[src/rtl/uart_brg_frac_pkg.sv]
// Shared constants and helpers for the fractional UART baud-rate generator.
// Defaults reproduce 115200 baud x16 from a 600 MHz clock (325.5 cycles per sample).
package uart_brg_frac_pkg;

  localparam int unsigned BRG_INT_WIDTH    = 16;
  localparam int unsigned BRG_FRAC_WIDTH   = 4;
  localparam int unsigned BRG_OVERSAMPLE   = 16;
  localparam int unsigned BRG_DEFAULT_INT  = 325;
  localparam int unsigned BRG_DEFAULT_FRAC = 8;

  // Width of the sample index within a bit.
  function automatic int unsigned idx_width(input int unsigned oversample);
    return (oversample <= 2) ? 1 : $clog2(oversample);
  endfunction

  // Where the next active divisor comes from at an apply point.
  typedef enum logic [1:0] {
    APPLY_NONE,
    APPLY_SHADOW,
    APPLY_INPUT
  } apply_src_e;

endpackage

[src/rtl/uart_brg_frac_if.sv]
// Control and tick bundle between the baud-rate generator and its UART engines.
interface uart_brg_frac_if #(
  parameter int unsigned INT_WIDTH  = 16,
  parameter int unsigned FRAC_WIDTH = 4,
  parameter int unsigned OVERSAMPLE = 16
);
  import uart_brg_frac_pkg::*;

  localparam int unsigned IDX_W = idx_width(OVERSAMPLE);

  logic                  enable;
  logic                  sync_clear;
  logic                  div_load;
  logic [INT_WIDTH-1:0]  div_int;
  logic [FRAC_WIDTH-1:0] div_frac;
  logic                  sample_tick;
  logic                  baud_tick;
  logic [IDX_W-1:0]      sample_index;
  logic [INT_WIDTH:0]    period_count;
  logic                  div_pending;

  modport master (
    output enable, sync_clear, div_load, div_int, div_frac,
    input  sample_tick, baud_tick, sample_index, period_count, div_pending
  );

  modport slave (
    input  enable, sync_clear, div_load, div_int, div_frac,
    output sample_tick, baud_tick, sample_index, period_count, div_pending
  );

endinterface

[src/rtl/uart_brg_frac_acc.sv]
// Fractional accumulator: spreads div_frac/2^FRAC_WIDTH over periods as an
// extra cycle whenever the previous accumulate overflowed.
module uart_brg_frac_acc
  import uart_brg_frac_pkg::*;
#(
  parameter int unsigned INT_WIDTH  = BRG_INT_WIDTH,
  parameter int unsigned FRAC_WIDTH = BRG_FRAC_WIDTH
) (
  input  logic                  clk,
  input  logic                  reset,
  input  logic                  clear,
  input  logic                  advance,
  input  logic [INT_WIDTH-1:0]  act_int,
  input  logic [FRAC_WIDTH-1:0] add_frac,
  output logic [INT_WIDTH:0]    len
);

  logic [FRAC_WIDTH-1:0] frac_acc;
  logic                  carry;
  logic [INT_WIDTH-1:0]  eff_int;

  always_ff @(posedge clk or negedge reset) begin
    if (!reset) begin
      frac_acc <= '0;
      carry    <= 1'b0;
    end else if (clear) begin
      frac_acc <= '0;
      carry    <= 1'b0;
    end else if (advance) begin
      {carry, frac_acc} <= {1'b0, frac_acc} + {1'b0, add_frac};
    end
  end

  assign eff_int = (act_int == '0) ? INT_WIDTH'(1) : act_int;
  assign len     = {1'b0, eff_int} + (INT_WIDTH + 1)'(carry);

endmodule

[src/rtl/uart_brg_frac.sv]
// Runtime-programmable fractional baud-rate generator: sample and bit ticks,
// glitch-free divisor reload at period boundaries, receiver phase resync.
module uart_brg_frac
  import uart_brg_frac_pkg::*;
#(
  parameter int unsigned INT_WIDTH    = BRG_INT_WIDTH,
  parameter int unsigned FRAC_WIDTH   = BRG_FRAC_WIDTH,
  parameter int unsigned OVERSAMPLE   = BRG_OVERSAMPLE,
  parameter int unsigned DEFAULT_INT  = BRG_DEFAULT_INT,
  parameter int unsigned DEFAULT_FRAC = BRG_DEFAULT_FRAC
) (
  input  logic            clk,
  input  logic            reset,
  uart_brg_frac_if.slave  brg
);

  localparam int unsigned      IDX_W    = idx_width(OVERSAMPLE);
  localparam logic [IDX_W-1:0] IDX_LAST = IDX_W'(OVERSAMPLE - 1);

  logic [INT_WIDTH-1:0]  act_int, shd_int, nxt_int;
  logic [FRAC_WIDTH-1:0] act_frac, shd_frac, nxt_frac;
  logic                  pending;
  logic [INT_WIDTH:0]    period_count, len;
  logic [IDX_W-1:0]      sample_index;
  logic                  sample_tick, boundary;
  apply_src_e            apply_src;

  // >= rather than == also releases a count stranded past a shorter divisor
  // that was applied while the generator was disabled.
  assign sample_tick = brg.enable & ~brg.sync_clear & (period_count >= len - 1'b1);
  assign boundary    = sample_tick | ~brg.enable | brg.sync_clear;

  always_comb begin
    apply_src = APPLY_NONE;
    if (boundary) begin
      if (brg.div_load)  apply_src = APPLY_INPUT;
      else if (pending)  apply_src = APPLY_SHADOW;
    end
  end

  always_comb begin
    nxt_int  = act_int;
    nxt_frac = act_frac;
    case (apply_src)
      APPLY_INPUT: begin
        nxt_int  = brg.div_int;
        nxt_frac = brg.div_frac;
      end
      APPLY_SHADOW: begin
        nxt_int  = shd_int;
        nxt_frac = shd_frac;
      end
      default: ;
    endcase
  end

  always_ff @(posedge clk or negedge reset) begin
    if (!reset) begin
      act_int  <= INT_WIDTH'(DEFAULT_INT);
      act_frac <= FRAC_WIDTH'(DEFAULT_FRAC);
      shd_int  <= '0;
      shd_frac <= '0;
      pending  <= 1'b0;
    end else begin
      if (brg.div_load) begin
        shd_int  <= brg.div_int;
        shd_frac <= brg.div_frac;
      end
      act_int  <= nxt_int;
      act_frac <= nxt_frac;
      pending  <= (brg.div_load | pending) & (apply_src == APPLY_NONE);
    end
  end

  always_ff @(posedge clk or negedge reset) begin
    if (!reset) begin
      period_count <= '0;
      sample_index <= '0;
    end else if (brg.sync_clear) begin
      period_count <= '0;
      sample_index <= '0;
    end else if (sample_tick) begin
      period_count <= '0;
      sample_index <= (sample_index == IDX_LAST) ? '0 : sample_index + 1'b1;
    end else if (brg.enable) begin
      period_count <= period_count + 1'b1;
    end
  end

  // The accumulate on a boundary uses the divisor being applied at that edge.
  uart_brg_frac_acc #(
    .INT_WIDTH  (INT_WIDTH),
    .FRAC_WIDTH (FRAC_WIDTH)
  ) u_acc (
    .clk      (clk),
    .reset    (reset),
    .clear    (brg.sync_clear),
    .advance  (sample_tick),
    .act_int  (act_int),
    .add_frac (nxt_frac),
    .len      (len)
  );

  assign brg.sample_tick  = sample_tick;
  assign brg.baud_tick    = sample_tick & (sample_index == IDX_LAST);
  assign brg.sample_index = sample_index;
  assign brg.period_count = period_count;
  assign brg.div_pending  = pending;

endmodule

[src/flat_wrapper.sv]
// flat-port wrapper written by rule: the top's interface ports become plain ports
module uart_brg_frac_flat import uart_brg_frac_pkg::*;
#(
  parameter int unsigned INT_WIDTH    = BRG_INT_WIDTH,
  parameter int unsigned FRAC_WIDTH   = BRG_FRAC_WIDTH,
  parameter int unsigned OVERSAMPLE   = BRG_OVERSAMPLE,
  parameter int unsigned DEFAULT_INT  = BRG_DEFAULT_INT,
  parameter int unsigned DEFAULT_FRAC = BRG_DEFAULT_FRAC
)
  (clk, reset, brg_enable, brg_sync_clear, brg_div_load, brg_div_int, brg_div_frac, brg_sample_tick, brg_baud_tick, brg_sample_index, brg_period_count, brg_div_pending);
  uart_brg_frac_if #(.INT_WIDTH(INT_WIDTH), .FRAC_WIDTH(FRAC_WIDTH), .OVERSAMPLE(OVERSAMPLE)) brg_i ();
  input  logic clk;
  input  logic reset;
  input wire logic [$bits(brg_i.enable)-1:0] brg_enable;
  input wire logic [$bits(brg_i.sync_clear)-1:0] brg_sync_clear;
  input wire logic [$bits(brg_i.div_load)-1:0] brg_div_load;
  input wire logic [$bits(brg_i.div_int)-1:0] brg_div_int;
  input wire logic [$bits(brg_i.div_frac)-1:0] brg_div_frac;
  output wire logic [$bits(brg_i.sample_tick)-1:0] brg_sample_tick;
  output wire logic [$bits(brg_i.baud_tick)-1:0] brg_baud_tick;
  output wire logic [$bits(brg_i.sample_index)-1:0] brg_sample_index;
  output wire logic [$bits(brg_i.period_count)-1:0] brg_period_count;
  output wire logic [$bits(brg_i.div_pending)-1:0] brg_div_pending;
  assign brg_i.enable = brg_enable;
  assign brg_i.sync_clear = brg_sync_clear;
  assign brg_i.div_load = brg_div_load;
  assign brg_i.div_int = brg_div_int;
  assign brg_i.div_frac = brg_div_frac;
  assign brg_sample_tick = brg_i.sample_tick;
  assign brg_baud_tick = brg_i.baud_tick;
  assign brg_sample_index = brg_i.sample_index;
  assign brg_period_count = brg_i.period_count;
  assign brg_div_pending = brg_i.div_pending;
  uart_brg_frac #(.INT_WIDTH(INT_WIDTH), .FRAC_WIDTH(FRAC_WIDTH), .OVERSAMPLE(OVERSAMPLE), .DEFAULT_INT(DEFAULT_INT), .DEFAULT_FRAC(DEFAULT_FRAC)) u_core (.clk(clk), .reset(reset), .brg(brg_i));
endmodule
[config.mk]
export PLATFORM = asap7
export DESIGN_NAME = uart_brg_frac_flat
export DESIGN_NICKNAME = d
export VERILOG_FILES = /design/src/rtl/uart_brg_frac_pkg.sv /design/src/rtl/uart_brg_frac_if.sv /design/src/rtl/uart_brg_frac_acc.sv /design/src/rtl/uart_brg_frac.sv /design/src/flat_wrapper.sv
export SDC_FILE = /design/constraint.sdc
export NUM_CORES = 1
export LEC_CHECK = 0
export BUFFER_PORTS_ARGS = -buffer_cell BUFx4_ASAP7_75t_R
export CAP_MARGIN = 20
export CORE_MARGIN = 1.2
export CORE_UTILIZATION = 55
export CORNER = BC
export DETAILED_ROUTE_END_ITERATION = 8
export GPL_ROUTABILITY_DRIVEN = 0
export GPL_TIMING_DRIVEN = 0
export PLACE_DENSITY = 0.87
export SLEW_MARGIN = 40
export SYNTH_ARGS = -nofsm -noshare
export SYNTH_HDL_FRONTEND = slang
export SYNTH_SLANG_ARGS = --single-unit
[constraint.sdc]
# times in ps, capacitances in fF
create_clock -name clk -period 439 [get_ports clk]
set_input_delay 21.95 -clock clk [delete_from_list [all_inputs] [get_ports clk]]
set_output_delay 21.95 -clock clk [all_outputs]
set_load 3 [all_outputs]
Word level (Yosys, flattened, before mapping)
Index checks and enable logic that the tools add are counted.
- output and inout port bits: 24
- word-level logic and storage cells: 48
- bits in registers: 67
- equality and inequality tests: 3
- add/subtract/negate cells: 5
- reductions and logical operators: 5
- mux-type cells: 16
- $lt $le $gt $ge: 1
- bitwise operators: 9
- operators by type and width (operator ; count):
    2-to-1 mux 17 bit ; 3
    one-hot mux 16 bit (2 select lines) ; 1
    2-to-1 mux 4 bit ; 5
    adder 16 x 1 -> 17 bit ; 1
    adder 17 x 1 -> 17 bit (second input constant) ; 1
    greater-or-equal comparator 17 bit ; 1
    subtractor 17 x 1 -> 17 bit (second input constant) ; 1
    zero test 16 bit ; 1
    2-to-1 mux 16 bit ; 1
    one-hot mux 4 bit (2 select lines) ; 1
    adder 4 x 4 -> 5 bit ; 1
    adder 4 x 1 -> 4 bit (second input constant) ; 1
    AND 1 bit ; 4
    == test 4 bit (second input constant) ; 1
    2-to-1 mux 2 bit ; 2
    nonzero test 2 bit ; 2
    2-to-1 mux 1 bit ; 3
    bitwise OR 1 bit ; 3
    nonzero test 3 bit ; 1
    == test 2 x 1 -> 1 bit (second input constant) ; 1
    == test 2 bit (second input constant) ; 1
    zero test 2 bit ; 1
    NOT 1 bit ; 2

Logic depth before layout (Yosys ltp)
Gate-level depths: netlist of run 1.
- word-level depth: 14
- mapped depth: 17
- mapped depth without buffers: 15

Modules after synthesis
Synthesis of run 1 repeated with hierarchy kept, for this count alone.
- cell total of the unflattened synthesis: 484
- area, all modules: 66.149 um^2
- modules (own cells, without submodules) (module ; area an instance (um^2) ; instances ; cells an instance):
    uart_brg_frac ; 56.279 ; 1 ; 407
    uart_brg_frac_acc ; 9.871 ; 1 ; 77

Worst setup path before layout of run 1
OpenSTA, ideal clock, no wires.
- path kind: reg2reg
- from: register u_core.act_int[7]
- to: register u_core.u_acc.frac_acc[3]
- slack: 25.5 ps
- arrival: 398.8 ps
- library setup time: 14.6 ps
- clock period less this slack: 413.5 ps
- required time: 424.4 ps
- cell stages (with the launch flop): 15
- path through: DFFASRHQNx1 > AND4x2 > AND5x1 > OA211x2 > XNOR2x2 > OA22x2 > AND5x1 > AND5x2 > AOI21x1 > OA221x2 > AO32x1 > OA31x2 > XOR2x2 > AND3x1 > AO21x2
- cells in the longest elaborated chain, start to end: 14
- elaborated cells on any way between the ends: 16
- classes of those cells: add/sub: 3; order compare: 1; eq/ne: 2; mux: 5; bitwise: 3; reduce/logical: 2
- ends and longest elaborated chain (what ; RTL line ; text):
    start: declaration ; uart_brg_frac.sv:20 ; logic [INT_WIDTH-1:0] act_int, shd_int, nxt_int;
    start signal: assignment ; uart_brg_frac.sv:59 ; act_int <= INT_WIDTH'(DEFAULT_INT);
    start signal: assignment ; uart_brg_frac.sv:69 ; act_int <= nxt_int;
    zero test 16 bit ; uart_brg_frac_acc.sv:34 ; assign eff_int = (act_int == '0) ? INT_WIDTH'(1) : act_int;
    2-to-1 mux 16 bit (*) ; uart_brg_frac_acc.sv:34 ;
    adder 16 x 1 -> 17 bit (*) ; uart_brg_frac_acc.sv:35 ; assign len = {1'b0, eff_int} + (INT_WIDTH + 1)'(carry);
    subtractor 17 x 1 -> 17 bit (*) ; uart_brg_frac.sv:30 ; assign sample_tick = brg.enable & ~brg.sync_clear & (period_count >= len - 1'b1);
    greater-or-equal comparator 17 bit (*) ; uart_brg_frac.sv:30 ;
    AND 1 bit (*) ; uart_brg_frac.sv:30 ;
    bitwise OR 1 bit (*) (2 in series) ; uart_brg_frac.sv:31 ; assign boundary = sample_tick | ~brg.enable | brg.sync_clear;
    2-to-1 mux 2 bit (*) ; uart_brg_frac.sv:35 ; if (boundary) begin
    == test 2 x 1 -> 1 bit / == test 2 bit (equally long branches) ; uart_brg_frac.sv:44 ; case (apply_src)
    one-hot mux 4 bit (2 select lines) (*) ; uart_brg_frac.sv:44 ;
    via u_core.nxt_frac[1] ; uart_brg_frac.sv:21 ; logic [FRAC_WIDTH-1:0] act_frac, shd_frac, nxt_frac;
    adder 4 x 4 -> 5 bit (*) ; uart_brg_frac_acc.sv:30 ; {carry, frac_acc} <= {1'b0, frac_acc} + {1'b0, add_frac};
    2-to-1 mux 4 bit (*) ; uart_brg_frac_acc.sv:29 ; end else if (advance) begin
    2-to-1 mux 4 bit (*) ; uart_brg_frac_acc.sv:26 ; end else if (clear) begin
    end signal: assignment ; uart_brg_frac_acc.sv:30 ;
    end: declaration ; uart_brg_frac_acc.sv:18 ; logic [FRAC_WIDTH-1:0] frac_acc;
Mark *: on every way through the listed nets, which the timed path passes. The rest lies on a longest branch. The select of a mux whose other input is x is not followed.
A chain may end at the register's enable or synchronous reset.

Worst setup path after layout of run 1
- from: register u_core.act_int[0]
- to: register u_core.u_acc.frac_acc[3]
The elaborated chain is that of the path after synthesis.

==> summary.md, run 1 <==
| Metric | Value |
|---|---|
| DP Worst Slack | 0.182 ps |
| Run status | finished with violations |
| Critical path, cell by cell | BUFx3 -> AND4x2 -> AND5x1 -> OA211x2 -> XNOR2x2 -> OA22x2 -> AND5x1 -> AND5x2 -> AOI21x1 -> OA221x2 -> AO32x1 -> OA31x2 -> XOR2x2 -> AND3x1 -> AO21x2 |
| Register area share after synthesis | 0.393 |
| Static Leak | roughly 44 nW |
| PortBufs | 48 |
| Data arrival, critical path | approximately 470 ps |
| Avg Cell Area, Syn | between 0.1 and 0.15 µm² |
| Commonest cells after routing, fill and taps aside | 67 x DFFASRHQNx1, 67 x TIEHIx1, 57 x BUFx4 |
| Sequential share of power | 0.346 |
| Clock transition at path regs | 17 ps |
| Reg2reg start | u_core.act_int[0] |
| Final ANT Viol Nets | 0 |
| Number of remaining DRC errors | 0 |
| CTS Buffer Depth | 2 |
| Cell Pwr Density | ~7000 nW/µm² |
| Grt total ovfl | 0 |
| #FFs+latches synth | 67 |
| Worst-margin pin slew | between 150 and 200 ps |
| Failing checks | hold timing |
| DR vias | approximately 5000 |
| Worst setup SP type | flip-flop |
| CTS H-tree depth | 3 |
| Gate power share | 0.331 |
| Final net count | 658 |
| Total power | around 0.57 mW |
| FF-to-FF path depth | 15 |
| Delay of the slowest cell on the worst path | approximately 45 ps |
| Critical Path RT | 473 ps |
| WP buf/inv | 1 |
| Smallest hold slack | -1.96 ps |
| TNS Setup | 0 ps |
| Final period utilization | 0.995 |
| First-iteration detailed-routing DRC count | ~120 |
| Kind of critical path | reg2reg |
| Routed wl M4 | 131 µm |
| CTS sink count | 67 |
| Worst skew pair latency | 47 ps |
| Hold Crit Class | in2async |
| Max_cap viols | 0 |
| Die ar. | approximately 180 µm² |
| Crit path max-delay family | compound AO/OA/AOI/OAI gates |
| Worst R2R Setup Slack | roughly 2.1 ps |
| Setup WS post-layout | ~2.1 ps |
| Initial core utilization | 0.571 |
| Syn. warnings | 1 |
| Slew margin rel. | 0.430 |
| Final setup viols | 0 |
| Internal cell power | between 0.3 and 0.4 mW |
| Detail Placement HPWL | 989 µm |
| # IOs | 49 |
| Drt total wl | 1320 µm |
| CTS tree | done |
| M3 Wirelength | 682 µm |
| Die Height | approximately 13 µm |
| Slowest-stage cell, CP | DFFASRHQNx1 |
| Largest net degree at the start of global routing | slightly below 70 |
| Netlist cell types | 42 |
| FMAX | 2.29 GHz |
| GR Util All Layers | 0.0908 |
| Final slew viol count | 0 |
| Vias in the first global route | ~4600 |
| Cells after synthesis | between 400 and 500 |
| DRT M2 WL | approximately 470 µm |
| Sw Share | 0.341 |
| Psw | between 0.15 and 0.2 mW |
| Peak VDD IR | about 0.0032 V |
| Core area | between 100 and 150 µm² |
| Post-Syn Area | 64.6 µm² |
| Crit. End Element | flip-flop |
| Share of post-route cells with drive strength above 1 | 0.374 |
| Clock Skew | approximately 3.0 ps |
| Root Driver | BUFx4 |
| Hold Vio Cnt, Final | 1 |
| WL/cell | 1.85 µm |
| Average via count per standard cell | a little over 7 |
| Final cell count without fillers | 715 |
| Worst reg2reg endpoint | u_core.u_acc.frac_acc[3] |
| Crit-path max FO | 6 |
| # placed instances | between 600 and 700 |
| Pre-antenna DRT Iters | 4 |
| Die width | approximately 13 µm |
| Crit-path most repeated cell | AND5x1 |
| Period minus WS final | between 400 and 500 ps |
| Clock share of power | 0.323 |
| Layout area overhead | 24.5% |
| FP Rows | 39 |
| TritonCTS Buffers | 9 |
| Antenna fix cells | 0 |
| First-pass GRT wire length | approximately 2100 µm |
==> worst register-to-register path, delay by kind of cell, from the launching register on <==
kind / cells / stage delay [ps]
xor gates and xnor gates: 2 / 51
and+or+nand+nor: 5 / 153
DFF: 1 / 45
buffers and inverters: 1 / 20
AOI/OAI and AO/OA: 7 / 157
==> worst max path at each step <==
stage | to | from | slack (ps) | cells after the start
detailed placement | u_core.u_acc.frac_acc[3] | u_core.act_int[0] | 0.2 | 15
global route | brg_baud_tick | u_core.act_int[0] | -3 | 16
global placement | u_core.u_acc.frac_acc[3] | u_core.act_int[0] | 2 | 15
CTS | brg_baud_tick | u_core.act_int[2] | 0.9 | 16
finish | u_core.u_acc.frac_acc[3] | u_core.act_int[0] | 2 | 15
floorplan | u_core.u_acc.frac_acc[3] | u_core.act_int[7] | 26 | 14
==> cells in the mapped netlist <==
cell type	instances	area (µm²)
AND2x2	23	2.01
AND3x1	21	1.84
AND4x1	9	0.919
AND4x2	2	0.233
AND5x1	7	0.816
AND5x2	1	0.292
AO211x2	1	0.233
AO21x1	43	3.76
AO21x2	1	0.102
AO221x1	3	0.437
AO22x1	4	0.525
AO32x1	6	0.700
AOI211x1	2	0.350
AOI21x1	8	0.933
AOI22x1	1	0.146
BUFx2	17	1.24
BUFx3	6	0.525
BUFx6f	2	0.292
DFFASRHQNx1	67	25.4
FAx1	1	0.204
INVx1	54	2.36
MAJx2	1	0.131
NAND2x1	31	2.71
NAND2x2	1	0.146
NAND3x1	2	0.321
NOR2x1	12	1.05
OA211x2	11	1.28
OA21x2	24	2.45
OA221x2	1	0.233
OA222x2	1	0.175
OA22x2	3	0.437
OA31x2	1	0.219
OAI21x1	28	3.27
OAI22x1	20	2.92
OR2x2	12	1.05
OR3x1	11	0.962
OR4x1	3	0.306
OR5x1	2	0.233
TIEHIx1	1	0.0437
XNOR2x1	1	0.175
XNOR2x2	15	2.41
XOR2x2	5	0.802
==> state kept, by name, indices dropped and copies added (netlist names) <==
signal                   count
u_core.u_acc.carry           1
u_core.brg.sample_index      4
u_core.brg.period_count     17
u_core.u_acc.frac_acc        4
u_core.act_frac              4
u_core.shd_frac              4
u_core.shd_int              16
u_core.brg.div_pending       1
u_core.act_int              16
==> per-stage QoR <==
stage,utilization,cell area [µm²]
final,0.711,80.5
after global placement,0.660,74.7
after global routing,0.711,80.5
after CTS,0.695,78.6
after floorplan,-,67.5
after detailed placement,0.660,74.7
==> cells by family after synthesis <==
| logic type | synth area share |
|---|---|
| xor+xnor | 0.0523 |
| simple gates | 0.199 |
| other cells | 0.000677 |
| buf+inv | 0.0684 |
| compound gates | 0.281 |
| fa+ha+maj | 0.00519 |
| flops | 0.393 |
==> metal layers <==
metal / global-route usage / vias to the layer above / share of wire
M1: - / 1898 / -
M2: 0.209 / 2764 / 0.36
M3: 0.185 / 336 / 0.52
M4: 0.0218 / 39 / 0.099
M5: 0.0273 / 2 / 0.025
M6: 0 / 2 / 0
M7: 0 / - / 0
==> timing repair <==
action                                  in CTS  in global routing
pin swaps                                    3                  8
setup buffers                                4                 17
gates cloned                                 0                  0
hold endpoints to repair                    28                  0
hold buffers                                21                  0
gates resized for setup                      5                  4
endpoints found under the setup margin       3                  3
==> cell type report <==
cell class	instances	area [µm²]
clock inverters	2	0.190
plain buffers	25	2.16
tie cells	67	2.93
repair buffers	90	8.33
flip-flops and latches	67	25.4
multi-input cells	318	35.1
clock buffers	14	1.71
fillers	571	32.7
inverters	54	2.39
well taps	78	2.27
==> power groups by stage <==
stage	combinational [mW]	clock, mW	sequential (mW)
2_1_floorplan	0.139	0	0.200
3_3_place_gp	0.163	0	0.201
3_5_place_dp	0.166	0	0.202
4_1_cts	0.173	0.184	0.197
5_1_grt	0.195	0.192	0.197
6_report	0.188	0.183	0.196
(Power assumes the default switching activity.)
==> run 2: changes to the inputs <==
--- a/config.mk
+++ b/config.mk
@@ -11,4 +11,5 @@
 export CORE_UTILIZATION = 55
 export CORNER = BC
+export CTS_BUF_LIST = BUFx4_ASAP7_75t_R BUFx8_ASAP7_75t_R
 export DETAILED_ROUTE_END_ITERATION = 8
 export GPL_ROUTABILITY_DRIVEN = 0
==> constraint.sdc (replaced) <==
# times in ps, capacitances in fF
create_clock -name clk -period 439 [get_ports clk]
set_input_delay 87.8 -clock clk [delete_from_list [all_inputs] [get_ports clk]]
set_output_delay 87.8 -clock clk [all_outputs]
set_load 3 [all_outputs]
==> run 2 against run 1 <==
Net effect:
- flip-flop and latch count stayed put
- non-clock buffer count fell by 11
- the run ends with setup timing unresolved
- clock skew increased by 0.59 ps
- critical path depth unchanged
- critical endpoint is now brg_baud_tick
==> summary.md, run 2 (same netlist as run 1, synthesis figures left out) <==
| Metric | Value |
|---|---|
| Top Registers | u_core.brg.period_count (17), u_core.act_int (16), u_core.shd_int (16) |
| Core area | about 110 µm² |
| Peak VDD IR | roughly 0.0033 V |
| Vias in the first global route | 4653 |
| Kind of critical path | reg2out |
| DP Worst Slack | -30.0 ps |
| Number of remaining DRC errors | 0 |
| FMAX | between 2 and 2.5 GHz |
| First-iteration detailed-routing DRC count | around 150 |
| Die width | about 13 µm |
| Detail Placement HPWL | between 900 and 1000 µm |
| Final setup viols | 2 |
| Storage element area | about 25 µm² |
| Crit. End Element | output pin |
| Worst-margin pin slew | about 160 ps |
| Slew margin rel. | 0.511 |
| # IOs | a little under 50 |
| Antenna fix cells | 0 |
| TritonCTS Buffers | 9 |
| Final ANT Viol Nets | 0 |
| Worst setup SP type | flip-flop |
| Crit-path max FO | 5 |
| Drt total wl | around 1400 µm |
| Largest net degree at the start of global routing | 68 |
| Setup WS post-layout | -8.39 ps |
| Data arrival, critical path | ~360 ps |
| Cell Pwr Density | a little under 7000 nW/µm² |
| Commonest cells after routing, fill and taps aside | 67 x DFFASRHQNx1, 67 x TIEHIx1, 56 x BUFx4 |
| Final net count | roughly 650 |
| CTS H-tree depth | 3 |
| CTS sink count | 67 |
| Hold buffers post-CTS | 0 |
| Initial core utilization | 0.571 |
| Period minus WS final | 447 ps |
| Final period utilization | 1.02 |
| Layout area overhead | 24.1% |
| Root Driver | BUFx4 |
| Max_cap viols | 0 |
| Pre-antenna DRT Iters | 6 |
| Share of post-route cells with drive strength above 1 | 0.372 |
| DR vias | between 5000 and 6000 |
| FP Rows | 39 |
| Area of the multi-input gates | between 30 and 40 µm² |
| WL/cell | slightly below 2 µm |
| Static Leak | around 44 nW |
| Hold Vio Cnt, Final | 0 |
| Final cell count without fillers | ~700 |
| CTS Buffer Depth | 2 |
| Critical Path RT | between 300 and 400 ps |
| GR Util All Layers | 0.0940 |
| Average via count per standard cell | around 7.3 |
| Grt total ovfl | 0 |
| Die ar. | between 150 and 200 µm² |
| TNS Setup | -14.9 ps |
| Failing checks | setup timing |
| Worst R2R Setup Slack | 5 ps |
| DP Area | about 75 µm² |
| Worst skew pair latency | roughly 48 ps |
| Die Height | between 10 and 15 µm |
| Fin area | ~80 µm² |
| First-pass GRT wire length | 2210 µm |
| PortBufs | between 40 and 50 |
| Filler cells | between 500 and 600 |
| RSZ-0062 raised after global routing | true |
| Largest Register | u_core.brg.period_count |
| # placed instances | approximately 660 |
| Clock Skew | between 3 and 4 ps |
| Hold Crit Class | reg2reg |
| Clock transition at path regs | 18 ps |
| Final slew viol count | 0 |
| Run status | finished with violations |
| CTS tree | done |
| Largest register FFs | 17 |
| Total power | 0.550 mW |
run 2: worst paths after layout:
check                              startpoint                          to  cells after the start
max in group asynchronous               reset           u_core.act_int[8]                      1
max reg2reg                 u_core.act_int[0]    u_core.u_acc.frac_acc[3]                     17
min reg2reg                u_core.shd_int[14]          u_core.shd_int[14]                      1
min                        u_core.shd_int[14]          u_core.shd_int[14]                      1
max                         u_core.act_int[1]               brg_baud_tick                     15
min in group asynchronous               reset  u_core.brg.sample_index[3]                      1
run 2: layout make-up:
class,count,area share
tap,78,0.0284
clock inverter,5,0.00564
multi-input combinational,318,0.444
tie,67,0.0365
inverter,54,0.0300
sequential,67,0.317
clock buffer,11,0.0149
timing repair buffer,80,0.0978
buffer,24,0.0264
run 2: where the power goes:
part	switching, mW	internal [mW]
combinational	0.0973	0.0948
clock	0.0912	0.0718
sequential	0.0137	0.181
total	0.202	0.348
run 2: what timing repair did:
| item | in CTS | in global routing |
|---|---|---|
| pin swaps | 14 | 4 |
| gates cloned | 1 | 0 |
| resized for setup | 18 | 5 |
| endpoints found under the setup margin | 4 | 4 |
| setup buffers | 28 | 3 |
run 2: worst max-delay path, cell delays in order, from the launching register on:
cell,delay [ps]
DFFASRHQNx1,40
BUFx3,17
AND5x2,34
NAND2x2,10
BUFx6f,15
OA21x2,22
AO221x1,25
AO211x2,17
OR5x1,29
NAND3x1,15
AND4x1,27
OR4x1,16
AND2x4,17
INVx4,6
NOR2x2,7
BUFx6f,13
run 2: metrics by stage:
stage                     hold slack [ps]  utilization
after floorplan                      36.7            -
after global placement               37.5        0.660
after detailed placement             37.9        0.660
after CTS                            38.1        0.704
after global routing                 39.1        0.709
final                                38.0        0.709
run 2: metal layers:
metal / routed length [µm] / track usage / vias to the layer above / part of all wire
M6: 0 / 0 / 0 / 0
M2: 476 / 0.212 / 2831 / 0.35
M5: 47 / 0.0245 / 0 / 0.034
M1: - / - / 1877 / -
M3: 712 / 0.194 / 376 / 0.52
M7: 0 / 0 / - / 0
M4: 140 / 0.0283 / 61 / 0.10
